The PDK used here is IHP SG13G2 with a modified .lib file: the timing, capacitance and power values were changed, while the .lef, .gds and wire RC files are unchanged. All results below are for the modified .lib, and differ from what the original PDK gives.

File: config.mk
export PLATFORM = ihp-sg13g2
export DESIGN_NAME = imem_dmem_arbiter_flat
export DESIGN_NICKNAME = d
export VERILOG_FILES = /design/src/rtl/imem_dmem_arbiter_if.sv /design/src/rtl/imem_dmem_arbiter.sv /design/src/flat_wrapper.sv
export SDC_FILE = /design/constraint.sdc
export NUM_CORES = 1
export LEC_CHECK = 0
export BUFFER_PORTS_ARGS = -buffer_cell sg13g2_buf_2
export CAP_MARGIN = 20
export CORE_UTILIZATION = 41
export DETAILED_ROUTE_END_ITERATION = 10
export LIB_FILES = /design/modified/sg13g2_stdcell_typ_1p20V_25C.lib
export PLACE_DENSITY = 0.72
export SLEW_MARGIN = 20
export SYNTH_ARGS = -nofsm -noshare
export SYNTH_HDL_FRONTEND = slang
export SYNTH_SLANG_ARGS = --single-unit
File: constraint.sdc
create_clock -name clk -period 0.8 [get_ports clk]
set_input_delay 0.12 -clock clk [delete_from_list [all_inputs] [get_ports clk]]
set_output_delay 0.12 -clock clk [all_outputs]
set_load 0.02 [all_outputs]
File: src/rtl/imem_dmem_arbiter_if.sv
// Bundle of the fetch, load/store and shared-memory handshake signals seen by the arbiter.
// The slave modport is the arbiter's view; master is the requesters' and the memory's side.
interface imem_dmem_arbiter_if;
  logic        if_valid_i;
  logic [31:0] if_addr_i;
  logic        if_ready_o;
  logic        if_rvalid_ro;
  logic [31:0] if_rdata_ro;
  logic        if_rready_i;
  logic        flush_i;

  logic        ls_valid_i;
  logic [31:0] ls_addr_i;
  logic        ls_we_i;
  logic [3:0]  ls_wstrb_i;
  logic [31:0] ls_wdata_i;
  logic        ls_ready_o;
  logic        ls_rvalid_ro;
  logic [31:0] ls_rdata_ro;
  logic        ls_rready_i;

  logic        mem_req_ro;
  logic [31:0] mem_addr_ro;
  logic [31:0] mem_wdata_ro;
  logic        mem_we_ro;
  logic [3:0]  mem_wstrb_ro;
  logic        mem_gnt_i;
  logic        mem_rvalid_i;
  logic [31:0] mem_rdata_i;

  modport slave (
    input  if_valid_i, if_addr_i, if_rready_i, flush_i,
    input  ls_valid_i, ls_addr_i, ls_we_i, ls_wstrb_i, ls_wdata_i, ls_rready_i,
    input  mem_gnt_i, mem_rvalid_i, mem_rdata_i,
    output if_ready_o, if_rvalid_ro, if_rdata_ro,
    output ls_ready_o, ls_rvalid_ro, ls_rdata_ro,
    output mem_req_ro, mem_addr_ro, mem_wdata_ro, mem_we_ro, mem_wstrb_ro
  );

  modport master (
    output if_valid_i, if_addr_i, if_rready_i, flush_i,
    output ls_valid_i, ls_addr_i, ls_we_i, ls_wstrb_i, ls_wdata_i, ls_rready_i,
    output mem_gnt_i, mem_rvalid_i, mem_rdata_i,
    input  if_ready_o, if_rvalid_ro, if_rdata_ro,
    input  ls_ready_o, ls_rvalid_ro, ls_rdata_ro,
    input  mem_req_ro, mem_addr_ro, mem_wdata_ro, mem_we_ro, mem_wstrb_ro
  );
endinterface

File: src/rtl/imem_dmem_arbiter.sv
// Single-port memory arbiter: one transaction at a time from fetch or LSU, LSU preferred,
// with a starvation counter that forces fetch through and flush-based kill of fetch responses.
module imem_dmem_arbiter #(
  parameter int unsigned STARVE_LIMIT = 4
) (
  input logic                 clk,
  input logic                 rst,
  imem_dmem_arbiter_if.slave  bus
);

  localparam logic [1:0] S_IDLE = 2'd0;
  localparam logic [1:0] S_REQ  = 2'd1;
  localparam logic [1:0] S_WAIT = 2'd2;
  localparam logic [1:0] S_RESP = 2'd3;

  localparam logic OWN_LS = 1'b0;
  localparam logic OWN_IF = 1'b1;

  localparam logic [3:0] W_LIMIT = 4'(STARVE_LIMIT);

  logic [1:0]  r_state;
  logic        r_owner;
  logic        r_kill;
  logic [3:0]  r_starve;
  logic        r_mem_req;
  logic        r_mem_we;
  logic [31:0] r_mem_addr;
  logic [31:0] r_mem_wdata;
  logic [3:0]  r_mem_wstrb;
  logic        r_if_rvalid;
  logic [31:0] r_if_rdata;
  logic        r_ls_rvalid;
  logic [31:0] r_ls_rdata;

  logic w_idle;
  logic w_if_win;
  logic w_ls_win;
  logic w_own_flush;
  logic w_discard;

  // Fetch is blocked outright during flush; otherwise it only beats a valid LSU once starved.
  assign w_idle      = (r_state == S_IDLE);
  assign w_if_win    = w_idle && bus.if_valid_i && !bus.flush_i &&
                       (!bus.ls_valid_i || (r_starve == W_LIMIT));
  assign w_ls_win    = w_idle && bus.ls_valid_i && !w_if_win;
  assign w_own_flush = (r_owner == OWN_IF) && bus.flush_i;
  assign w_discard   = (r_owner == OWN_IF) && (r_kill || bus.flush_i);

  always_ff @(posedge clk or negedge rst) begin
    if (!rst) begin
      r_state     <= S_IDLE;
      r_owner     <= OWN_LS;
      r_kill      <= 1'b0;
      r_starve    <= 4'd0;
      r_mem_req   <= 1'b0;
      r_mem_we    <= 1'b0;
      r_mem_addr  <= 32'd0;
      r_mem_wdata <= 32'd0;
      r_mem_wstrb <= 4'd0;
      r_if_rvalid <= 1'b0;
      r_if_rdata  <= 32'd0;
      r_ls_rvalid <= 1'b0;
      r_ls_rdata  <= 32'd0;
    end else begin
      case (r_state)
        S_IDLE: begin
          if (w_if_win) begin
            r_owner     <= OWN_IF;
            r_kill      <= 1'b0;
            r_starve    <= 4'd0;
            r_mem_req   <= 1'b1;
            r_mem_we    <= 1'b0;
            r_mem_addr  <= bus.if_addr_i;
            r_mem_wdata <= 32'd0;
            r_mem_wstrb <= 4'd0;
            r_state     <= S_REQ;
          end else if (w_ls_win) begin
            r_owner     <= OWN_LS;
            r_kill      <= 1'b0;
            r_mem_req   <= 1'b1;
            r_mem_we    <= bus.ls_we_i;
            r_mem_addr  <= bus.ls_addr_i;
            r_mem_wdata <= bus.ls_wdata_i;
            r_mem_wstrb <= bus.ls_we_i ? bus.ls_wstrb_i : 4'd0;
            r_state     <= S_REQ;
            if (bus.if_valid_i && (r_starve != W_LIMIT)) begin
              r_starve <= r_starve + 4'd1;
            end
          end
        end
        S_REQ: begin
          // The request is never withdrawn; a flush only marks the answer for disposal.
          if (w_own_flush) begin
            r_kill <= 1'b1;
          end
          if (bus.mem_gnt_i) begin
            r_mem_req <= 1'b0;
            r_state   <= S_WAIT;
          end
        end
        S_WAIT: begin
          if (bus.mem_rvalid_i) begin
            if (w_discard) begin
              r_kill  <= 1'b0;
              r_state <= S_IDLE;
            end else if (r_owner == OWN_IF) begin
              r_if_rdata  <= bus.mem_rdata_i;
              r_if_rvalid <= 1'b1;
              r_state     <= S_RESP;
            end else begin
              r_ls_rdata  <= bus.mem_rdata_i;
              r_ls_rvalid <= 1'b1;
              r_state     <= S_RESP;
            end
          end else if (w_own_flush) begin
            r_kill <= 1'b1;
          end
        end
        S_RESP: begin
          if (r_owner == OWN_IF) begin
            if (bus.flush_i || bus.if_rready_i) begin
              r_if_rvalid <= 1'b0;
              r_state     <= S_IDLE;
            end
          end else if (bus.ls_rready_i) begin
            r_ls_rvalid <= 1'b0;
            r_state     <= S_IDLE;
          end
        end
        default: r_state <= S_IDLE;
      endcase
    end
  end

  assign bus.if_ready_o   = w_if_win;
  assign bus.ls_ready_o   = w_ls_win;
  assign bus.mem_req_ro   = r_mem_req;
  assign bus.mem_we_ro    = r_mem_we;
  assign bus.mem_addr_ro  = r_mem_addr;
  assign bus.mem_wdata_ro = r_mem_wdata;
  assign bus.mem_wstrb_ro = r_mem_wstrb;
  assign bus.if_rvalid_ro = r_if_rvalid;
  assign bus.if_rdata_ro  = r_if_rdata;
  assign bus.ls_rvalid_ro = r_ls_rvalid;
  assign bus.ls_rdata_ro  = r_ls_rdata;

endmodule

File: src/flat_wrapper.sv
// flat-port wrapper written by rule: the top's interface ports become plain ports
module imem_dmem_arbiter_flat 
#(
  parameter int unsigned STARVE_LIMIT = 4
)
  (clk, rst, bus_if_valid_i, bus_if_addr_i, bus_if_rready_i, bus_flush_i, bus_ls_valid_i, bus_ls_addr_i, bus_ls_we_i, bus_ls_wstrb_i, bus_ls_wdata_i, bus_ls_rready_i, bus_mem_gnt_i, bus_mem_rvalid_i, bus_mem_rdata_i, bus_if_ready_o, bus_if_rvalid_ro, bus_if_rdata_ro, bus_ls_ready_o, bus_ls_rvalid_ro, bus_ls_rdata_ro, bus_mem_req_ro, bus_mem_addr_ro, bus_mem_wdata_ro, bus_mem_we_ro, bus_mem_wstrb_ro);
  imem_dmem_arbiter_if bus_i ();
  input logic clk;
  input logic rst;
  input wire logic [$bits(bus_i.if_valid_i)-1:0] bus_if_valid_i;
  input wire logic [$bits(bus_i.if_addr_i)-1:0] bus_if_addr_i;
  input wire logic [$bits(bus_i.if_rready_i)-1:0] bus_if_rready_i;
  input wire logic [$bits(bus_i.flush_i)-1:0] bus_flush_i;
  input wire logic [$bits(bus_i.ls_valid_i)-1:0] bus_ls_valid_i;
  input wire logic [$bits(bus_i.ls_addr_i)-1:0] bus_ls_addr_i;
  input wire logic [$bits(bus_i.ls_we_i)-1:0] bus_ls_we_i;
  input wire logic [$bits(bus_i.ls_wstrb_i)-1:0] bus_ls_wstrb_i;
  input wire logic [$bits(bus_i.ls_wdata_i)-1:0] bus_ls_wdata_i;
  input wire logic [$bits(bus_i.ls_rready_i)-1:0] bus_ls_rready_i;
  input wire logic [$bits(bus_i.mem_gnt_i)-1:0] bus_mem_gnt_i;
  input wire logic [$bits(bus_i.mem_rvalid_i)-1:0] bus_mem_rvalid_i;
  input wire logic [$bits(bus_i.mem_rdata_i)-1:0] bus_mem_rdata_i;
  output wire logic [$bits(bus_i.if_ready_o)-1:0] bus_if_ready_o;
  output wire logic [$bits(bus_i.if_rvalid_ro)-1:0] bus_if_rvalid_ro;
  output wire logic [$bits(bus_i.if_rdata_ro)-1:0] bus_if_rdata_ro;
  output wire logic [$bits(bus_i.ls_ready_o)-1:0] bus_ls_ready_o;
  output wire logic [$bits(bus_i.ls_rvalid_ro)-1:0] bus_ls_rvalid_ro;
  output wire logic [$bits(bus_i.ls_rdata_ro)-1:0] bus_ls_rdata_ro;
  output wire logic [$bits(bus_i.mem_req_ro)-1:0] bus_mem_req_ro;
  output wire logic [$bits(bus_i.mem_addr_ro)-1:0] bus_mem_addr_ro;
  output wire logic [$bits(bus_i.mem_wdata_ro)-1:0] bus_mem_wdata_ro;
  output wire logic [$bits(bus_i.mem_we_ro)-1:0] bus_mem_we_ro;
  output wire logic [$bits(bus_i.mem_wstrb_ro)-1:0] bus_mem_wstrb_ro;
  assign bus_i.if_valid_i = bus_if_valid_i;
  assign bus_i.if_addr_i = bus_if_addr_i;
  assign bus_i.if_rready_i = bus_if_rready_i;
  assign bus_i.flush_i = bus_flush_i;
  assign bus_i.ls_valid_i = bus_ls_valid_i;
  assign bus_i.ls_addr_i = bus_ls_addr_i;
  assign bus_i.ls_we_i = bus_ls_we_i;
  assign bus_i.ls_wstrb_i = bus_ls_wstrb_i;
  assign bus_i.ls_wdata_i = bus_ls_wdata_i;
  assign bus_i.ls_rready_i = bus_ls_rready_i;
  assign bus_i.mem_gnt_i = bus_mem_gnt_i;
  assign bus_i.mem_rvalid_i = bus_mem_rvalid_i;
  assign bus_i.mem_rdata_i = bus_mem_rdata_i;
  assign bus_if_ready_o = bus_i.if_ready_o;
  assign bus_if_rvalid_ro = bus_i.if_rvalid_ro;
  assign bus_if_rdata_ro = bus_i.if_rdata_ro;
  assign bus_ls_ready_o = bus_i.ls_ready_o;
  assign bus_ls_rvalid_ro = bus_i.ls_rvalid_ro;
  assign bus_ls_rdata_ro = bus_i.ls_rdata_ro;
  assign bus_mem_req_ro = bus_i.mem_req_ro;
  assign bus_mem_addr_ro = bus_i.mem_addr_ro;
  assign bus_mem_wdata_ro = bus_i.mem_wdata_ro;
  assign bus_mem_we_ro = bus_i.mem_we_ro;
  assign bus_mem_wstrb_ro = bus_i.mem_wstrb_ro;
  imem_dmem_arbiter #(.STARVE_LIMIT(STARVE_LIMIT)) u_core (.clk(clk), .rst(rst), .bus(bus_i));
endmodule
File: ihp-sg13g2_excerpts/config.mk
# Some lines of ihp-sg13g2/config.mk
# The design's config.mk overrides what is set with ?=.
export DONT_USE_CELLS += \
sg13g2_lgcp_1 \
sg13g2_sighold \
sg13g2_slgcp_1 \
sg13g2_dfrbp_2
export IO_PLACER_V ?= Metal2
export IO_PLACER_H ?= Metal3
export CORE_MARGIN ?= 17.5
export PLACE_DENSITY ?= 0.65
export MIN_ROUTING_LAYER    ?= Metal2
export MAX_ROUTING_LAYER    ?= Metal5
File: ihp-sg13g2_excerpts/tech.lef
# Some lines of ihp-sg13g2/lef/sg13g2_tech.lef
LAYER Metal1
  TYPE ROUTING ;
  DIRECTION HORIZONTAL ;
  PITCH 0.42 ;
  WIDTH 0.16 ;
END Metal1
LAYER Metal2
  TYPE ROUTING ;
  DIRECTION VERTICAL ;
  PITCH 0.48 ;
  WIDTH 0.20 ;
END Metal2
LAYER Metal3
  TYPE ROUTING ;
  DIRECTION HORIZONTAL ;
  PITCH 0.42 ;
  WIDTH 0.20 ;
END Metal3
LAYER Metal4
  TYPE ROUTING ;
  DIRECTION VERTICAL ;
  PITCH 0.48 ;
  WIDTH 0.20 ;
END Metal4
LAYER Metal5
  TYPE ROUTING ;
  DIRECTION HORIZONTAL ;
  PITCH 0.42 ;
  WIDTH 0.20 ;
END Metal5
# Some lines of ihp-sg13g2/lef/sg13g2_stdcell.lef
SITE CoreSite
  CLASS CORE ;
  SIZE 0.48 BY 3.78 ;
END CoreSite
File: ihp-sg13g2_excerpts/setRC.tcl
# Some lines of ihp-sg13g2/setRC.tcl
# kohm/um and pF/um, for estimates until the routed wires are extracted.
set_layer_rc -layer Metal2 -resistance 2.53519E-03 -capacitance 1.69121E-04
set_layer_rc -layer Metal3 -resistance 1.54329E-03 -capacitance 1.82832E-04
set_layer_rc -layer Metal4 -resistance 6.31424E-04 -capacitance 1.66454E-04
set_layer_rc -layer Metal5 -resistance 6.84051E-04 -capacitance 8.57431E-05
set_wire_rc -signal -resistance 2.07259E-03 -capacitance 1.73072E-04
set_wire_rc -clock -resistance 2.48603E-03 -capacitance 1.44812E-04
File: ihp-sg13g2_excerpts/modified/cells.lib
/* Modified .lib (not the original IHP SG13G2 values) */
/* Excerpt of the modified library that the flow read. Cells: for some kinds of gate, the type with
   the most instances after synthesis of run 1. Some cells of the worst setup path after synthesis
   of run 1 are included. Delay tables are given for some arcs of that path, cut to the rows and
   columns near its slews and loads. Of an arc's conditions, only those that set its delay on the
   path are kept. Further tables are examples, with their first few index points only. Other cells,
   attributes and tables are omitted. */
/* /design/modified/sg13g2_stdcell_typ_1p20V_25C.lib (modified) */
library (sg13g2_stdcell_typ_1p20V_25C) {
  delay_model : table_lookup;
  capacitive_load_unit (1,pf);
  leakage_power_unit : "1pW";
  time_unit : "1ns";
  voltage_unit : "1V";
  input_threshold_pct_fall : 50;
  input_threshold_pct_rise : 50;
  nom_voltage : 1.2;
  output_threshold_pct_fall : 50;
  output_threshold_pct_rise : 50;
  slew_lower_threshold_pct_fall : 20;
  slew_lower_threshold_pct_rise : 20;
  slew_upper_threshold_pct_fall : 80;
  slew_upper_threshold_pct_rise : 80;
  power_lut_template (POWER_7x7ds1) {
    variable_1 : input_transition_time;
    variable_2 : total_output_net_capacitance;
  }
  lu_table_template (TIMING_DELAY_7x7ds1) {
    variable_1 : input_net_transition;
    variable_2 : total_output_net_capacitance;
  }
  power_lut_template (passive_POWER_7x1ds1) {
    variable_1 : input_transition_time;
  }
  cell (sg13g2_a21oi_1) {
    area : 9.072;
    cell_leakage_power : 48.0803;
    pin (Y) {
      direction : "output";
      function : "!((A1*A2)+B1)";
      timing () {
        related_pin : "A1";
        timing_sense : negative_unate;
        timing_type : combinational;
        cell_rise (TIMING_DELAY_7x7ds1) {
          index_1 ("0.0186, 0.0966");
          index_2 ("0.001, 0.0234");
          values ( \
            "0.0304916, 0.116157", \
            "0.0472211, 0.137255" \
          );
        }
      }
    }
    pin (A1) {
      direction : "input";
      capacitance : 0.00340573;
    }
    pin (A2) {
      direction : "input";
      capacitance : 0.00344592;
    }
    pin (B1) {
      direction : "input";
      capacitance : 0.00325247;
    }
  }
  cell (sg13g2_and3_1) {
    area : 12.7008;
    cell_leakage_power : 90.9304;
    pin (X) {
      direction : "output";
      function : "(A*B*C)";
      timing () {
        related_pin : "A";
        timing_sense : positive_unate;
        timing_type : combinational;
        cell_rise (TIMING_DELAY_7x7ds1) {
          index_1 ("0.0186, 0.0966, 0.174");
          index_2 ("0.001, 0.0234, 0.039");
          values ( \
            "0.0584353, 0.10758, 0.136156", \
            "0.079105, 0.128582, 0.157345", \
            "0.0941519, 0.144626, 0.173404" \
          );
        }
      }
    }
    pin (A) {
      direction : "input";
      capacitance : 0.00334715;
    }
    pin (B) {
      direction : "input";
      capacitance : 0.00331902;
    }
    pin (C) {
      direction : "input";
      capacitance : 0.00332967;
    }
  }
  cell (sg13g2_buf_4) {
    area : 14.5152;
    cell_leakage_power : 141.689;
    pin (X) {
      direction : "output";
      function : "A";
      timing () {
        related_pin : "A";
        timing_sense : positive_unate;
        timing_type : combinational;
        cell_rise (TIMING_DELAY_7x7ds1) {
          index_1 ("0.0186, 0.0966, 0.174");
          index_2 ("0.001, 0.0936, 0.156");
          values ( \
            "0.0439349, 0.0908126, 0.118106", \
            "0.0697884, 0.117399, 0.144551", \
            "0.0880828, 0.137227, 0.164274" \
          );
        }
      }
    }
    pin (A) {
      direction : "input";
      capacitance : 0.00436854;
    }
  }
  cell (sg13g2_buf_8) {
    area : 23.5872;
    pin (X) {
      direction : "output";
      function : "A";
      timing () {
        related_pin : "A";
        timing_sense : positive_unate;
        timing_type : combinational;
        cell_rise (TIMING_DELAY_7x7ds1) {
          index_1 ("0.0186, 0.0966");
          index_2 ("0.001, 0.1872, 0.312");
          values ( \
            "0.0346396, 0.0798008, 0.106998", \
            "0.0580807, 0.103971, 0.131076" \
          );
        }
      }
    }
    pin (A) {
      direction : "input";
      capacitance : 0.0101076;
    }
  }
  cell (sg13g2_dfrbpq_1) {
    area : 48.9888;
    cell_leakage_power : 311.415;
    pin (Q) {
      direction : "output";
      function : "IQ";
      timing () {
        related_pin : "CLK";
        timing_sense : non_unate;
        timing_type : rising_edge;
        cell_rise (TIMING_DELAY_7x7ds1) {
          index_1 ("0.0186, 0.0966");
          index_2 ("0.001, 0.0234, 0.039");
          values ( \
            "0.12036, 0.170598, 0.203951", \
            "0.14929, 0.199971, 0.233413" \
          );
        }
      }
    }
    pin (CLK) {
      direction : "input";
      capacitance : 0.00301895;
      internal_power () {
        rise_power (passive_POWER_7x1ds1) {
          index_1 ("0.0186, 0.0966, 0.174");
          values ( \
            "0.00927931, 0.00895482, 0.008977" \
          );
        }
      }
    }
    pin (D) {
      direction : "input";
      capacitance : 0.00154739;
    }
    pin (RESET_B) {
      direction : "input";
      capacitance : 0.00554446;
    }
    ff (IQ,IQN) {
      clear : "RESET_B'";
      clocked_on : "CLK";
      next_state : "D";
    }
  }
  cell (sg13g2_inv_1) {
    area : 5.4432;
    cell_leakage_power : 49.7725;
    pin (Y) {
      direction : "output";
      function : "!(A)";
      timing () {
        related_pin : "A";
        timing_sense : negative_unate;
        timing_type : combinational;
        cell_fall (TIMING_DELAY_7x7ds1) {
          index_1 ("0.0186, 0.0966");
          index_2 ("0.001, 0.0234, 0.039");
          values ( \
            "0.0141175, 0.0512252, 0.0756917", \
            "0.0281758, 0.0836735, 0.110392" \
          );
        }
      }
    }
    pin (A) {
      direction : "input";
      capacitance : 0.00367034;
    }
  }
  cell (sg13g2_mux2_1) {
    area : 18.144;
    cell_leakage_power : 103.462;
    pin (X) {
      direction : "output";
      function : "(!S*A0)+(S*A1)";
      timing () {
        related_pin : "S";
        timing_sense : negative_unate;
        timing_type : combinational;
        when : "(A0 * !A1)";
        cell_fall (TIMING_DELAY_7x7ds1) {
          index_1 ("0.0186, 0.0966");
          index_2 ("0.001, 0.0234");
          values ( \
            "0.0859363, 0.126904", \
            "0.106635, 0.147558" \
          );
        }
      }
      internal_power () {
        related_pin : "S";
        rise_power (POWER_7x7ds1) {
          index_1 ("0.0186, 0.0966");
          index_2 ("0.001, 0.0234, 0.039");
          values ( \
            "0.00626297, 0.00652559, 0.00654456", \
            "0.00619995, 0.00644924, 0.00648954" \
          );
        }
      }
    }
    pin (A0) {
      direction : "input";
      capacitance : 0.00272494;
    }
    pin (A1) {
      direction : "input";
      capacitance : 0.00282692;
    }
    pin (S) {
      direction : "input";
      capacitance : 0.0049493;
    }
  }
  cell (sg13g2_nand2_1) {
    area : 7.2576;
    cell_leakage_power : 42.2477;
    pin (Y) {
      direction : "output";
      function : "!(A*B)";
      timing () {
        related_pin : "A";
        timing_sense : negative_unate;
        timing_type : combinational;
        cell_rise (TIMING_DELAY_7x7ds1) {
          index_1 ("0.0186, 0.0966, 0.174");
          index_2 ("0.001, 0.0234");
          values ( \
            "0.0156754, 0.0599336", \
            "0.0301569, 0.089364", \
            "0.0373837, 0.112683" \
          );
        }
      }
      internal_power () {
        related_pin : "B";
        rise_power (POWER_7x7ds1) {
          index_1 ("0.0186, 0.0966");
          index_2 ("0.001, 0.0234");
          values ( \
            "0.00138107, 0.00148553", \
            "0.00127306, 0.00138915" \
          );
        }
      }
    }
    pin (A) {
      direction : "input";
      capacitance : 0.00369399;
    }
    pin (B) {
      direction : "input";
      capacitance : 0.00381199;
    }
  }
  cell (sg13g2_nor2_1) {
    area : 7.2576;
    cell_leakage_power : 60.5342;
    pin (Y) {
      direction : "output";
      function : "!(A+B)";
    }
    pin (A) {
      direction : "input";
      capacitance : 0.00291905;
    }
    pin (B) {
      direction : "input";
      capacitance : 0.0028023;
    }
  }
  cell (sg13g2_nor2b_1) {
    area : 9.072;
    pin (Y) {
      direction : "output";
      function : "!(A+!B_N)";
      timing () {
        related_pin : "B_N";
        timing_sense : positive_unate;
        timing_type : combinational;
        cell_rise (TIMING_DELAY_7x7ds1) {
          index_1 ("0.0186, 0.0966");
          index_2 ("0.001, 0.0234");
          values ( \
            "0.0567936, 0.160527", \
            "0.0832889, 0.187218" \
          );
        }
      }
    }
    pin (A) {
      direction : "input";
      capacitance : 0.00280654;
    }
    pin (B_N) {
      direction : "input";
      capacitance : 0.00217529;
    }
  }
  cell (sg13g2_nor4_2) {
    area : 21.7728;
    pin (Y) {
      direction : "output";
      function : "!(A+B+C+D)";
      timing () {
        related_pin : "C";
        timing_sense : negative_unate;
        timing_type : combinational;
        cell_rise (TIMING_DELAY_7x7ds1) {
          index_1 ("0.0186, 0.0966");
          index_2 ("0.001, 0.0468, 0.078");
          values ( \
            "0.0722768, 0.28954, 0.435249", \
            "0.0909804, 0.310177, 0.456327" \
          );
        }
      }
    }
    pin (A) {
      direction : "input";
      capacitance : 0.00552852;
    }
    pin (B) {
      direction : "input";
      capacitance : 0.00548847;
    }
    pin (C) {
      direction : "input";
      capacitance : 0.00544518;
    }
    pin (D) {
      direction : "input";
      capacitance : 0.00531261;
    }
  }
  cell (sg13g2_o21ai_1) {
    area : 9.072;
    cell_leakage_power : 59.5208;
    pin (Y) {
      direction : "output";
      function : "!((A1+A2)*B1)";
      timing () {
        related_pin : "A1";
        timing_sense : negative_unate;
        timing_type : combinational;
        cell_rise (TIMING_DELAY_7x7ds1) {
          index_1 ("0.0186, 0.0966, 0.174");
          index_2 ("0.001, 0.0234, 0.039");
          values ( \
            "0.062831, 0.210209, 0.311125", \
            "0.0896274, 0.24067, 0.341852", \
            "0.107051, 0.266739, 0.368291" \
          );
        }
      }
    }
    pin (A1) {
      direction : "input";
      capacitance : 0.00397843;
    }
    pin (A2) {
      direction : "input";
      capacitance : 0.00394191;
    }
    pin (B1) {
      direction : "input";
      capacitance : 0.00378736;
    }
  }
  cell (sg13g2_or2_1) {
    area : 9.072;
    cell_leakage_power : 48.2559;
    pin (X) {
      direction : "output";
      function : "(A+B)";
      timing () {
        related_pin : "A";
        timing_sense : positive_unate;
        timing_type : combinational;
        cell_rise (TIMING_DELAY_7x7ds1) {
          index_1 ("0.0186, 0.0966");
          index_2 ("0.001, 0.0234, 0.039");
          values ( \
            "0.030438, 0.0660641, 0.089518", \
            "0.0505064, 0.0864151, 0.109898" \
          );
        }
      }
    }
    pin (A) {
      direction : "input";
      capacitance : 0.00323406;
    }
    pin (B) {
      direction : "input";
      capacitance : 0.00300923;
    }
  }
  cell (sg13g2_xnor2_1) {
    area : 14.5152;
    cell_leakage_power : 85.6975;
    pin (Y) {
      direction : "output";
      function : "!(A^B)";
      timing () {
        related_pin : "A";
        timing_sense : non_unate;
        timing_type : combinational;
        cell_rise (TIMING_DELAY_7x7ds1) {
          index_1 ("0.0186, 0.0966");
          index_2 ("0.001, 0.0234");
          values ( \
            "0.0495005, 0.169638", \
            "0.0745634, 0.198911" \
          );
        }
      }
    }
    pin (A) {
      direction : "input";
      capacitance : 0.00832025;
    }
    pin (B) {
      direction : "input";
      capacitance : 0.0075307;
    }
  }
}
(results with the modified .lib)
---- After elaboration in Yosys (flattened, before gate mapping) ----
Cells that the tools add are included.
operators by class
  add/subtract/negate cells ............... 1
  equality and inequality tests ........... 18
  multiplexer cells ....................... 44
  bitwise logic cells ..................... 2
  reductions and logical operators ........ 29
operator list
  cell                 count
  $mux 32              4
  $mux 4               6
  $mux 1               21
  $mux 2               8
  $ne 2x2->1 const B   6
  $reduce_and 6->1     2
  $reduce_and 3->1     3
  $logic_and 1x1->1    8
  $pmux 2 s4           1
  $reduce_and 4->1     2
  $reduce_bool 2->1    4
  $ne 2x1->1 const B   3
  $ne 3x2->1 const B   2
  $ne 3x3->1 const B   2
  $pmux 1 s2           3
  $reduce_and 5->1     1
  $add 4x1->4 const B  1
  $eq 2x2->1 const B   2
  $eq 4x3->1 const B   1
  $ne 4x3->1 const B   1
  $logic_not 1->1      3
  $logic_or 1x1->1     3
  $pmux 1 s3           1
  $reduce_bool 3->1    1
  4 further kinds      5
word-level totals
  bits in registers ....................... 144
  bits of input ports ..................... 142

---- Logic depth before layout (Yosys ltp) ----
Gate-level depths: netlist of run 1.
  depth in word-level cells ............... 9
  mapped depth ............................ 8
  gate-level depth less buffers ........... 4

---- Worst setup path after synthesis of run 1 ----
OpenSTA, ideal clock, no wires.
  path kind ............................... register to register
  start point ............................. reg u_core.r_owner
  end point ............................... reg u_core.r_if_rdata[10] (netlist: u_core.bus.if_rdata_ro[10])
  arrival ................................. 0.616 ns
  setup slack ............................. 0.093 ns
  cell stages (with the launch flop) ...... 8
  path buffers ............................ 3
  period minus slack after synthesis ...... 0.707 ns
  cells stage by stage .................... dfrbpq_1 -> buf_8 -> inv_1 -> nor4_2 -> nor2b_1 -> buf_4 -> buf_8 -> mux2_1
on the way
  longest elaborated chain between the ends .. 3
ends and longest elaborated chain
  what                          RTL line                  source
  from (decl)                   imem_dmem_arbiter.sv:22   logic r_owner;
  from (signal assigned)        imem_dmem_arbiter.sv:52   r_owner <= OWN_LS;
  from (signal assigned)        imem_dmem_arbiter.sv:68   r_owner <= OWN_IF;
  from (signal assigned)        imem_dmem_arbiter.sv:78   r_owner <= OWN_LS;
  $logic_and 1x1->1             imem_dmem_arbiter.sv:47   assign w_discard = (r_owner == OWN_IF) && (r_kill || bus.flush_i);
  $not 1->1 (no line)           n/a
  $reduce_and 4->1 (no line) *  n/a
  to (signal assigned)          imem_dmem_arbiter.sv:107  r_if_rdata <= bus.mem_rdata_i;
  to (decl)                     imem_dmem_arbiter.sv:31   logic [31:0] r_if_rdata;
Every way passes the cells marked *; elsewhere a longest branch is shown, timed or not.
A chain may end at the register's enable or synchronous reset.

---- Worst setup path after layout of run 1 ----
  start point ............................. reg u_core.r_starve[3]
  end point ............................... out bus_if_ready_o
on the way
  longest elaborated chain between the ends .. 3
ends and longest elaborated chain
  what                    RTL line                 source
  from (decl)             imem_dmem_arbiter.sv:24  logic [3:0] r_starve;
  from (signal assigned)  imem_dmem_arbiter.sv:87  r_starve <= r_starve + 4'd1;
  $eq 4x3->1              imem_dmem_arbiter.sv:44  (!bus.ls_valid_i || (r_starve == W_LIMIT));
  $logic_or 1x1->1        imem_dmem_arbiter.sv:44
  $logic_and 1x1->1       imem_dmem_arbiter.sv:43  assign w_if_win = w_idle && bus.if_valid_i && !bus.flush_i &&
  to (decl)               flat_wrapper.sv:23       output wire logic [$bits(bus_i.if_ready_o)-1:0] bus_if_ready_o;
No other way between the ends.

---- Cells and area after synthesis of run 1, for the excerpt's cell types ----
instances and area
  library cell      count  area (µm²)
  dfrbpq_1          144    7054.4
  nand2_1           78     566.1
  mux2_1            65     1179.4
  o21ai_1           48     435.5
  a21oi_1           41     372.0
  inv_1             40     217.7
  and3_1            32     406.4
  buf_4             17     246.8
  buf_8             6      141.5
  nor2_1            6      43.5
  nor2b_1           4      36.3
  xnor2_1           2      29.0
  or2_1             2      18.1
  nor4_2            1      21.8
  other types (12)  79     784.4
  total             565    11552.9

---- Worst setup path after synthesis of run 1, arc by arc ----
OpenSTA, ideal clock, no wires.
start of the path
  path kind ............................... register to register
  clock arrival at the launching flip-flop .. 0.0000 ns
arc by arc
  library cell  timing arc  edge in and out  slew at the input (ns)  fanout  load capacitance (pF)  arc delay (ns)
  dfrbpq_1      CLK -> Q    rise -> rise     0.0000                  1       0.0103                 0.1342
  buf_8         A -> X      rise -> rise     0.0406                  8       0.0282                 0.0479
  inv_1         A -> Y      rise -> fall     0.0176                  2       0.0092                 0.0274
  nor4_2        C -> Y      fall -> rise     0.0240                  2       0.0057                 0.0959
  nor2b_1       B_N -> Y    rise -> rise     0.0880                  1       0.0046                 0.0968
  buf_4         A -> X      rise -> rise     0.0470                  5       0.0408                 0.0736
  buf_8         A -> X      rise -> rise     0.0358                  10      0.0500                 0.0517
  mux2_1        S -> X      rise -> fall     0.0240                  1       0.0016                 0.0884
at the end point
  arrival ................................. 0.6159 ns
  required time ........................... 0.7094 ns
  setup slack ............................. 0.0935 ns

(results with the modified .lib)
==> metrics.md, run 1 <==
| Metric | Value |
|---|---|
| Post-DRT Antenna Nets | 0 |
| # fillers | 1366 |
| Ys Warns | 1 |
| Max-fanout violation count | 1 |
| Max-slew violations | 0 |
| Placed instance count | 913 |
| Reg clk slew, reported paths | 0.02 ns |
| CP Max Fanout | 2 |
| Worst setup margin | -0.09637 ns |
| Worst-Skew Late Latency | 0.23 ns |
| Syn Std Cell Area | 11550 µm² |
| Antenna violations before repair | 0 |
| Status | finished with violations |
| CP Launch Type | register |
| Total gr overflow | 0 |
| Violated checks | fanout limit, setup timing |
| Worst setup EP type | primary output |
| Site Rows | 44 |
| Unrepaired setup endpoints after global routing | yes |
| Fmax | 1.116 GHz |
| Total wire length | 30.01 mm |
| Core Region | 27860 µm² |
| Pre-antenna DRT Iters | 5 |
| Drt initial violations | 230 |
| Diode count | 0 |
| Syn Inst Count | 565 |
| DP Wirelength | 22.01 mm |
| Max VDD drop | 32.96 mV |
| H-tree Lvls | 5 |
| Area grow syn2layout | 49.14% |
| Initial Utilization | 41.47% |
| Max-Cap Viols | 0 |
| Post-layout min period | 0.8964 ns |
| Crit Path Class | reg2out |
| Crit path arrival time | 0.78 ns |
| Clk_skew | 0.004999 ns |
| Power density cells | 1796 nW/µm² |
| GPL Wtd Cong | 0.5862 |
| Synthesized Nets | 707 |
| TritonCTS Buffers | 49 |
| Port bufs | 279 |
| Most frequent cells in the layout | buf_2 (318), dfrbpq_1 (142), nand2_1 (78) |
| # DRC | 0 |
| GRT Resource Usage Total | 9.572% |
| Post-Syn Area per Cell | 20.45 µm² |
| CTS tree | done |
| Ports | 280 |
| Routed wire length per instance | 29.16 µm |
| Die Ht | 202.9 µm |
| Nets@finish | 1157 |
| Register Area | 7058 µm² |
| Clock Sinks | 144 |
| Leakage | 375.6 nW |
| Largest net degree at the start of global routing | 17 |
| Vias in the first global route | 6050 |
| Die ar. | 41160 µm² |
| Via count | 5761 |
| Final cell count without fillers | 1029 |
| CTS root buf | buf_8 |
| First-pass GRT wire length | 44.89 mm |
| Slew headroom | 93.42% |
| Tcrit/Tclk final | 112.0% |
| Tap cells | 0 |
| Critical Path RT | 0.68 ns |
| Final Hold Fails | 0 |
| Die Wd | 202.9 µm |
| Multi-input gate area | 3738 µm² |
| Commonest non-fill, non-tap cell in the layout | buf_2 |
| Sequential share of the synthesized area | 61.06% |
| Hold_ws | 0.01409 ns |
| Slew at the pin closest to its max-slew limit | 0.1649 ns |
| Fraction of layout instances using a drive strength above 1 | 39.65% |
| Synth cell types | 26 |
| Hold WC Path Type | in2reg |
| Flops & latches, synth | 144 |
| Via density | 5.599 |
| Buffer depth of the longest clock path | 3 |
| Final setup violation count | 30 |
## routing by layer
metal / wire [µm] / GRT usage (%) / vias to the layer above
Metal3: 13450 / 15.05 / 97
Metal1: - / - / 2974
Metal2: 15900 / 24.22 / 2690
Metal4: 649 / 0.04329 / 0
Metal5: 0 / 0 / -
## registers in the layout, indices dropped and copies added (netlist names), 2 cells and up
| signal | count |
|---|---|
| u_core.bus.mem_wstrb_ro | 4 |
| u_core.bus.mem_addr_ro | 32 |
| u_core.bus.ls_rdata_ro | 32 |
| u_core.bus.if_rdata_ro | 32 |
| u_core.bus.mem_wdata_ro | 32 |
| u_core.r_starve | 4 |
| u_core.r_state | 2 |
## Yosys cell counts, drive strengths merged
cell type / count / area (µm²)
dfrbpq: 144 / 7054
nand2: 78 / 566.1
mux2: 65 / 1179
o21ai: 48 / 435.5
buf: 44 / 562.5
a21oi: 41 / 372.0
inv: 40 / 217.7
a22oi: 33 / 358.0
and3: 32 / 406.4
nand3: 8 / 72.58
nor2: 7 / 54.43
nand2b: 6 / 54.43
nor2b: 5 / 48.99
a21o: 3 / 38.10
nor3: 3 / 27.22
nor4: 2 / 32.66
or2: 2 / 18.14
xnor2: 2 / 29.03
a221oi: 1 / 14.52
nand4: 1 / 10.89
## power breakdown
group | switching, mW | total, mW | internal [mW]
clock | 2.88 | 8.67 | 5.79
combinational | 5.25 | 8.87 | 3.62
sequential | 1.29 | 13.4 | 12.1
total | 9.42 | 30.9 | 21.5
## through the flow
step	cell area, µm²	setup slack [ns]	TNS [ns]	util (%)	power (mW)
after CTS	17160	-0.09710	-1.184	61.59	30.92
after detailed placement	14790	-0.03630	-0.8491	53.10	21.95
after floorplan	11550	0.09346	0	-	17.80
after global placement	14790	-0.03586	-0.9154	53.10	21.75
after global routing	17230	-0.1437	-2.948	61.85	32.27
final	17230	-0.09637	-1.293	61.85	30.95
## cell type report
| cell class | count | area share, % |
|---|---|---|
| inverter | 40 | 1.285 |
| timing repair buffer | 443 | 26.49 |
| sequential | 144 | 40.96 |
| multi-input combinational | 337 | 21.69 |
| clock buffer | 65 | 9.571 |
## worst max-delay path: stages (launching register included)
cell      delay, ns
dfrbpq_2       0.13
nand2b_1       0.06
o21ai_1        0.11
nor2b_2        0.14
buf_8          0.06
buf_8          0.04
## repair_timing
item                       in CTS  in global routing
pin swaps                       1                  2
gates resized for setup         6                  6
hold buffers                   40                  1
hold endpoints to repair       46                  1
setup buffers                   8                  7
setup endpoints to repair      30                 70
## kinds of logic after synthesis
group | count (synthesis) | synth area share (%)
multiplexers | 65 | 10.21
XOR/XNOR | 2 | 0.2513
flip-flops | 144 | 61.06
AND/OR/NAND/NOR | 144 | 11.18
AO/OA/AOI/OAI | 126 | 10.54
buffers and inverters | 84 | 6.753
## worst paths after layout
kind | start | endpoint | slack (ns) | depth (start not counted)
setup / recovery | u_core.r_starve[3]$_DFFE_PN0P_ | bus_if_ready_o | -0.1 | 5
hold / removal | bus_ls_wdata_i[29] | u_core.bus.mem_wdata_ro[29]$_DFFE_PN0P_ | 0.01 | 3
setup reg to reg | u_core.r_starve[3]$_DFFE_PN0P_ | u_core.bus.mem_wstrb_ro[3]$_DFFE_PN0P_ | -0.07 | 7
hold reg to reg | u_core.bus.mem_wdata_ro[30]$_DFFE_PN0P_ | u_core.bus.mem_wdata_ro[30]$_DFFE_PN0P_ | 0.21 | 2
max in group asynchronous | rst | u_core.bus.if_rdata_ro[2]$_DFFE_PN0P_ | 0.49 | 3
min in group asynchronous | rst | u_core.bus.mem_addr_ro[2]$_DFFE_PN0P_ | 0.08 | 1
(Power assumes the default switching activity.)
==> run 2: changes to the inputs <==
==> constraint.sdc (replaced) <==
create_clock -name clk -period 0.8 [get_ports clk]
set_input_delay 0.04 -clock clk [delete_from_list [all_inputs] [get_ports clk]]
set_output_delay 0.04 -clock clk [all_outputs]
set_load 0.02 [all_outputs]
(results with the modified .lib)
==> metrics.md, run 2 (same netlist as run 1, synthesis figures left out) <==
| Metric | Value |
|---|---|
| GPL Wtd Cong | 0.5905 |
| Total gr overflow | 0 |
| Sw Ratio | 30.62% |
| Via density | 5.748 |
| Drt initial violations | 370 |
| CP Launch Type | register |
| Slew at the pin closest to its max-slew limit | 0.1967 ns |
| Worst-Skew Late Latency | 0.23 ns |
| Diode count | 0 |
| Hold_ws | 0.01268 ns |
| CP peak stage delay | 0.14 ns |
| DP Wirelength | 22.10 mm |
| Vias in the first global route | 6539 |
| Worst setup EP type | primary output |
| Max VDD drop | 23.11 mV |
| Via count | 6317 |
| CTS root buf | buf_8 |
| Routed wl Metal4 | 1.471 mm |
| Site Rows | 44 |
| Pre-CTS setup slack | 0.01090 ns |
| Antenna violations before repair | 0 |
| Status | finished with violations |
| Post-route cell area | 18360 µm² |
| Register Area | 7060 µm² |
| Die Ht | 202.9 µm |
| Clock Sinks | 144 |
| Final setup violation count | 8 |
| Nets@finish | 1227 |
| Most frequent cells in the layout | buf_2 (319), dfrbpq_1 (141), dlygate4sd3_1 (125) |
| Final core occ | 65.90% |
| Port bufs | 279 |
| Overall Power | 31.16 mW |
| Clock group share of total power | 27.8% |
| Placed instance count | 901 |
| Routed wire length per instance | 30.60 µm |
| Max-Cap Viols | 0 |
| Critical Path RT | 0.76 ns |
| Combinational group share of total power | 29.2% |
| Power density cells | 1697 nW/µm² |
| Commonest non-fill, non-tap cell in the layout | buf_2 |
| CTS tree | done |
| Reg2reg setup slack | -0.02 ns |
| Placed cell areas | 14460 µm² |
| Max-slew violations | 0 |
| Clk_skew | 0.008405 ns |
| Max-fanout violation count | 1 |
| Buf/Inv on CP | 3 |
| Fraction of layout instances using a drive strength above 1 | 36.40% |
| Pre-antenna DRT Iters | 5 |
| Ports | 280 |
| Post-layout min period | 0.8489 ns |
| Setup TNS | -0.1451 ns |
| # fillers | 1227 |
| Die ar. | 41160 µm² |
| Tcrit/Tclk final | 106.1% |
| Power Internal | 21.62 mW |
| CP Max Fanout | 2 |
| Initial Utilization | 41.47% |
| Slowest stage cell, crit path | dfrbpq_2 |
| Violated checks | fanout limit, setup timing |
| Die Wd | 202.9 µm |
| Final Hold Fails | 0 |
| CP top delay family | simple AND/OR/NAND/NOR gates |
| GRT Resource Usage Total | 10.73% |
| Buffer depth of the longest clock path | 3 |
| Crit Path Class | reg2out |
| Metal2 WL | 17.55 mm |
| Largest net degree at the start of global routing | 17 |
| Fmax | 1.178 GHz |
| Reg clk slew, reported paths | 0.02 ns |
| Slew headroom | 92.15% |
| Leakage | 358.7 nW |
| Core Region | 27860 µm² |
| Switching pwr | 9.541 mW |
| Routed wl Metal3 | 14.60 mm |
| H-tree Lvls | 5 |
| Total wire length | 33.63 mm |
| Crit-path cells | nand2b_1, o21ai_1, nor2b_2, buf_8, buf_8, buf_8 |
| Crit path top cell by count | buf_8 |
| Area grow syn2layout | 58.90% |
| Crit path arrival time | 0.81 ns |
| Multi-input gate area | 3745 µm² |
| Post-DRT Antenna Nets | 0 |
| Sequential Power Share | 43.1% |
| Unrepaired setup endpoints after global routing | yes |
| Tap cells | 0 |
| # DRC | 0 |
| Worst setup margin | -0.04890 ns |
| TritonCTS Buffers | 49 |
| Final cell count without fillers | 1099 |
| First-pass GRT wire length | 49.75 mm |
| Hold WC Path Type | in2reg |
## run 2: changes by cell type in the layout (fill, tap and decap cells not counted), moves of 2 or more
cell	delta
buf_1	-6
buf_4	-2
buf_8	-6
dlygate4sd3_1	+84
## run 2: worst paths after layout
check,start,cells after the start,endpoint
worst max-delay path,u_core.r_starve[3]$_DFFE_PN0P_,6,bus_if_ready_o
worst min-delay path,bus_if_addr_i[5],4,u_core.bus.mem_addr_ro[5]$_DFFE_PN0P_
worst max register to register,u_core.r_starve[3]$_DFFE_PN0P_,7,u_core.bus.mem_wstrb_ro[3]$_DFFE_PN0P_
worst min register to register,u_core.bus.mem_wdata_ro[3]$_DFFE_PN0P_,2,u_core.bus.mem_wdata_ro[3]$_DFFE_PN0P_
max in group asynchronous,rst,4,u_core.bus.mem_wdata_ro[8]$_DFFE_PN0P_
min in group asynchronous,rst,2,u_core.bus.if_rdata_ro[16]$_DFFE_PN0P_
## run 2: power by group through the flow
stage               Clock [mW]  Sequential, mW  Combinational (mW)
floorplan                    0            14.8                2.95
global placement             0            13.3                8.24
detailed placement           0            13.4                8.39
CTS                       8.70            13.4                8.88
global route              9.09            13.7                9.76
finish                    8.65            13.4                9.09
## run 2: layer usage
| metal | part of all wire (%) | GRT usage (%) | up-vias |
|---|---|---|---|
| Metal2 | 52 | 27.25 | 2956 |
| Metal1 | - | - | 3115 |
| Metal5 | 0.030 | 0 | - |
| Metal4 | 4.4 | 0.4004 | 4 |
| Metal3 | 43 | 16.51 | 242 |
## run 2: worst reg2reg max path: cells and delay by family (launching register included)
kind / cells / stage delay (ns)
flip-flops: 1 / 0.14
AND/OR/NAND/NOR: 2 / 0.20
AO/OA/AOI/OAI: 2 / 0.19
buffers and inverters: 3 / 0.20
## run 2: cell type report
cell class,count,area share [%]
clock buffers,65,8.983
inverters,40,1.196
multi-input cells,337,20.40
flip-flops and latches,144,38.45
repair buffers,513,30.97
## run 2: what timing repair did
item	in CTS	in global routing
pin swaps	2	1
hold buffers	122	3
setup buffers	10	0
hold endpoints to repair	137	3
setup endpoints to repair	2	102
gates cloned	0	0
gates resized for setup	21	12
==> run 3: changes to the inputs <==
Settings changed: ABC_AREA from default to 1.
(results with the modified .lib)
==> metrics.md, run 3 <==
| Metric | Value |
|---|---|
| Max-slew violations | 0 |
| Unrepaired setup endpoints after global routing | yes |
| Port bufs | 279 |
| CP Max Fanout | 8 |
| Multi-input gate area | 3908 µm² |
| Synth cell types | 21 |
| Nets@finish | 1385 |
| Flops & latches, synth | 144 |
| Hold WC Path Type | in2reg |
| DP Wirelength | 22.90 mm |
| Global routing usage on Metal4 | 0.7991% |
| Power Internal | 21.96 mW |
| Syn Std Cell Area | 11790 µm² |
| Via count | 7135 |
| Pre-antenna DRT Iters | 4 |
| Drt initial violations | 394 |
| Metal2 Resource Use GR | 27.61% |
| Status | finished with violations |
| Sequential Power Share | 41.9% |
| Routed wire length per instance | 29.58 µm |
| Site Rows | 44 |
| Syn Inst Count | 704 |
| Cell with the most instances after synthesis | nand2_1 |
| Die Ht | 204.6 µm |
| # fillers | 1187 |
| Fmax | 1.305 GHz |
| Synthesized Nets | 846 |
| Via density | 5.676 |
| Commonest non-fill, non-tap cell in the layout | buf_2 |
| Die ar. | 41840 µm² |
| First-pass GRT wire length | 53.89 mm |
| Metal3 GRT Util | 18.46% |
| Post-DRT Antenna Nets | 0 |
| R2R depth | 8 |
| Critical Path RT | 0.92 ns |
| GPL Wtd Cong | 0.6107 |
| Sequential share of the synthesized area | 59.85% |
| GRT Resource Usage Total | 11.46% |
| Overall Power | 32.65 mW |
| Post-synth top area cell | dfrbpq_1 |
| Tap cells | 0 |
| Slew headroom | 92.95% |
| Max-Cap Viols | 0 |
| Area grow syn2layout | 60.01% |
| Crit Path Class | reg2reg |
| Power density cells | 1731 nW/µm² |
| Ports | 280 |
| Clk_skew | 0.006127 ns |
| Slew at the pin closest to its max-slew limit | 0.1767 ns |
| Placed instance count | 1047 |
| Worst Setup EP | u_core.bus.ls_rdata_ro[9]$_DFFE_PN0P_ |
| Worst Setup SP | u_core.r_state[1]$_DFFE_PN0P_ |
| Tcrit/Tclk final | 95.78% |
| TritonCTS Buffers | 49 |
| CP Launch Type | register |
| Largest net degree at the start of global routing | 17 |
| FF-to-FF Start | u_core.r_state[1]$_DFFE_PN0P_ |
| Ys Warns | 1 |
| Buffer depth of the longest clock path | 3 |
| Final Hold Fails | 0 |
| CTS root buf | buf_8 |
| Synth top area cells | dfrbpq_1 (60%), nand2_1 (9.5%), nor2_1 (6.5%) |
| Setup TNS | 0 ns |
| Clock group share of total power | 26.9% |
| Total wire length | 37.19 mm |
| Sw Ratio | 32.73% |
| Crit path arrival time | 0.89 ns |
| Clock Sinks | 144 |
| Busiest grt layer | Metal2 |
| Post-Syn Area per Cell | 16.74 µm² |
| Worst setup margin | 0.03379 ns |
| Synth Flop Type | dfrbpq_1 |
| Violated checks | fanout limit |
| Fraction of layout instances using a drive strength above 1 | 34.45% |
| Vias in the first global route | 7366 |
| Post-layout min period | 0.7662 ns |
| Share of the synthesized area in the top cell type | 59.85% |
| Register Area | 7063 µm² |
| Diode count | 0 |
| Total gr overflow | 0 |
| Final setup violation count | 0 |
| H-tree Lvls | 5 |
| CTS tree | done |
| Post-route cell area | 18860 µm² |
| Initial Utilization | 41.94% |
| Reg2reg setup slack | 0.03 ns |
| # DRC | 0 |
| Worst-Skew Late Latency | 0.23 ns |
| Core Region | 28100 µm² |
| Commonest cells in the netlist | nand2_1 (154), dfrbpq_1 (144), nor2_1 (105) |
| Worst setup EP type | register |
| Antenna violations before repair | 0 |
| Most frequent cells in the layout | buf_2 (329), nand2_1 (154), dfrbpq_1 (139) |
| Die Wd | 204.6 µm |
| Switching pwr | 10.69 mW |
| Pre-CTS setup slack | -0.001925 ns |
| Combinational group share of total power | 31.2% |
| Leakage | 364.9 nW |
| Terminus of the critical flop-to-flop path | u_core.bus.ls_rdata_ro[9]$_DFFE_PN0P_ |
| Placed cell areas | 14830 µm² |
| Reg clk slew, reported paths | 0.02 ns |
| Final cell count without fillers | 1257 |
| Max VDD drop | 29.80 mV |
| Max-fanout violation count | 1 |
[run 3: cell types whose count changed after synthesis, sizes merged, moves of 10 or more]
cell / previous run / this run
a22oi: 33 / 0
and2: 0 / 33
and3: 32 / 0
inv: 40 / 50
mux2: 65 / 0
nand2: 78 / 158
nand3: 8 / 44
nor2: 7 / 106
nor3: 3 / 37
o21ai: 48 / 36
[run 3: repair_timing]
| item | 4_1_cts | 5_1_grt |
|---|---|---|
| setup endpoints to repair | 13 | 88 |
| pin swaps | 3 | 3 |
| hold buffers | 132 | 0 |
| endpoints found under the hold margin | 132 | 0 |
| resized for setup | 9 | 26 |
| setup buffers | 3 | 10 |
[run 3: metrics by stage]
stage,util [%],hold WS (ns)
floorplan,-,0.1131
global placement,52.73,0.1548
detailed placement,52.76,0.1582
CTS,66.54,0.03004
global route,67.11,0.04702
finish,67.11,0.04792
[run 3: cell families after synthesis]
group                  share of synthesized area (%)
AND/OR/NAND/NOR                                26.46
flip-flops                                     59.85
buffers and inverters                          7.358
AO/OA/AOI/OAI                                  6.327
[run 3: power groups by stage]
stage	combinational, mW	sequential (mW)	clock, mW
after CTS	9.70	13.6	8.77
final	10.2	13.7	8.78
after detailed placement	9.23	13.5	0
after global routing	11.0	13.9	9.15
after floorplan	3.49	15.1	0
after global placement	9.08	13.5	0
[run 3: cell type report]
cell class                 count  area share (%)
sequential                   144           37.45
timing repair buffer         529           31.57
multi-input combinational    469           20.72
clock buffer                  65           8.745
inverter                      50           1.510
[run 3: worst min-delay path by stage]
stage	from	end	slack, ns	depth (start not counted)
final	bus_flush_i	u_core.bus.if_rvalid_ro$_DFFE_PN0P_	0.05	4
after global routing	bus_ls_valid_i	u_core.bus.mem_addr_ro[1]$_DFFE_PN0P_	0.05	5
after CTS	bus_flush_i	u_core.bus.if_rvalid_ro$_DFFE_PN0P_	0.03	4
after detailed placement	bus_ls_wstrb_i[3]	u_core.bus.mem_wstrb_ro[3]$_DFFE_PN0P_	0.16	3
after global placement	bus_ls_wstrb_i[3]	u_core.bus.mem_wstrb_ro[3]$_DFFE_PN0P_	0.15	3
after floorplan	rst	u_core.bus.if_rdata_ro[0]$_DFFE_PN0P_	0.11	0
[run 3: worst max-delay path, stage by stage, from the launching register on]
cell and delay, ns:
dfrbpq_2 0.16, inv_2 0.03, nor2_2 0.04, and2_2 0.07, nand2_2 0.04, buf_8 0.06, buf_2 0.05, buf_2 0.07
o21ai_1 0.13
[run 3: layer usage]
metal   vias to the layer above  wire, µm
Metal1                     3450         -
Metal2                     3419     18570
Metal3                      262     16890
Metal4                        4      1697
Metal5                        -        31
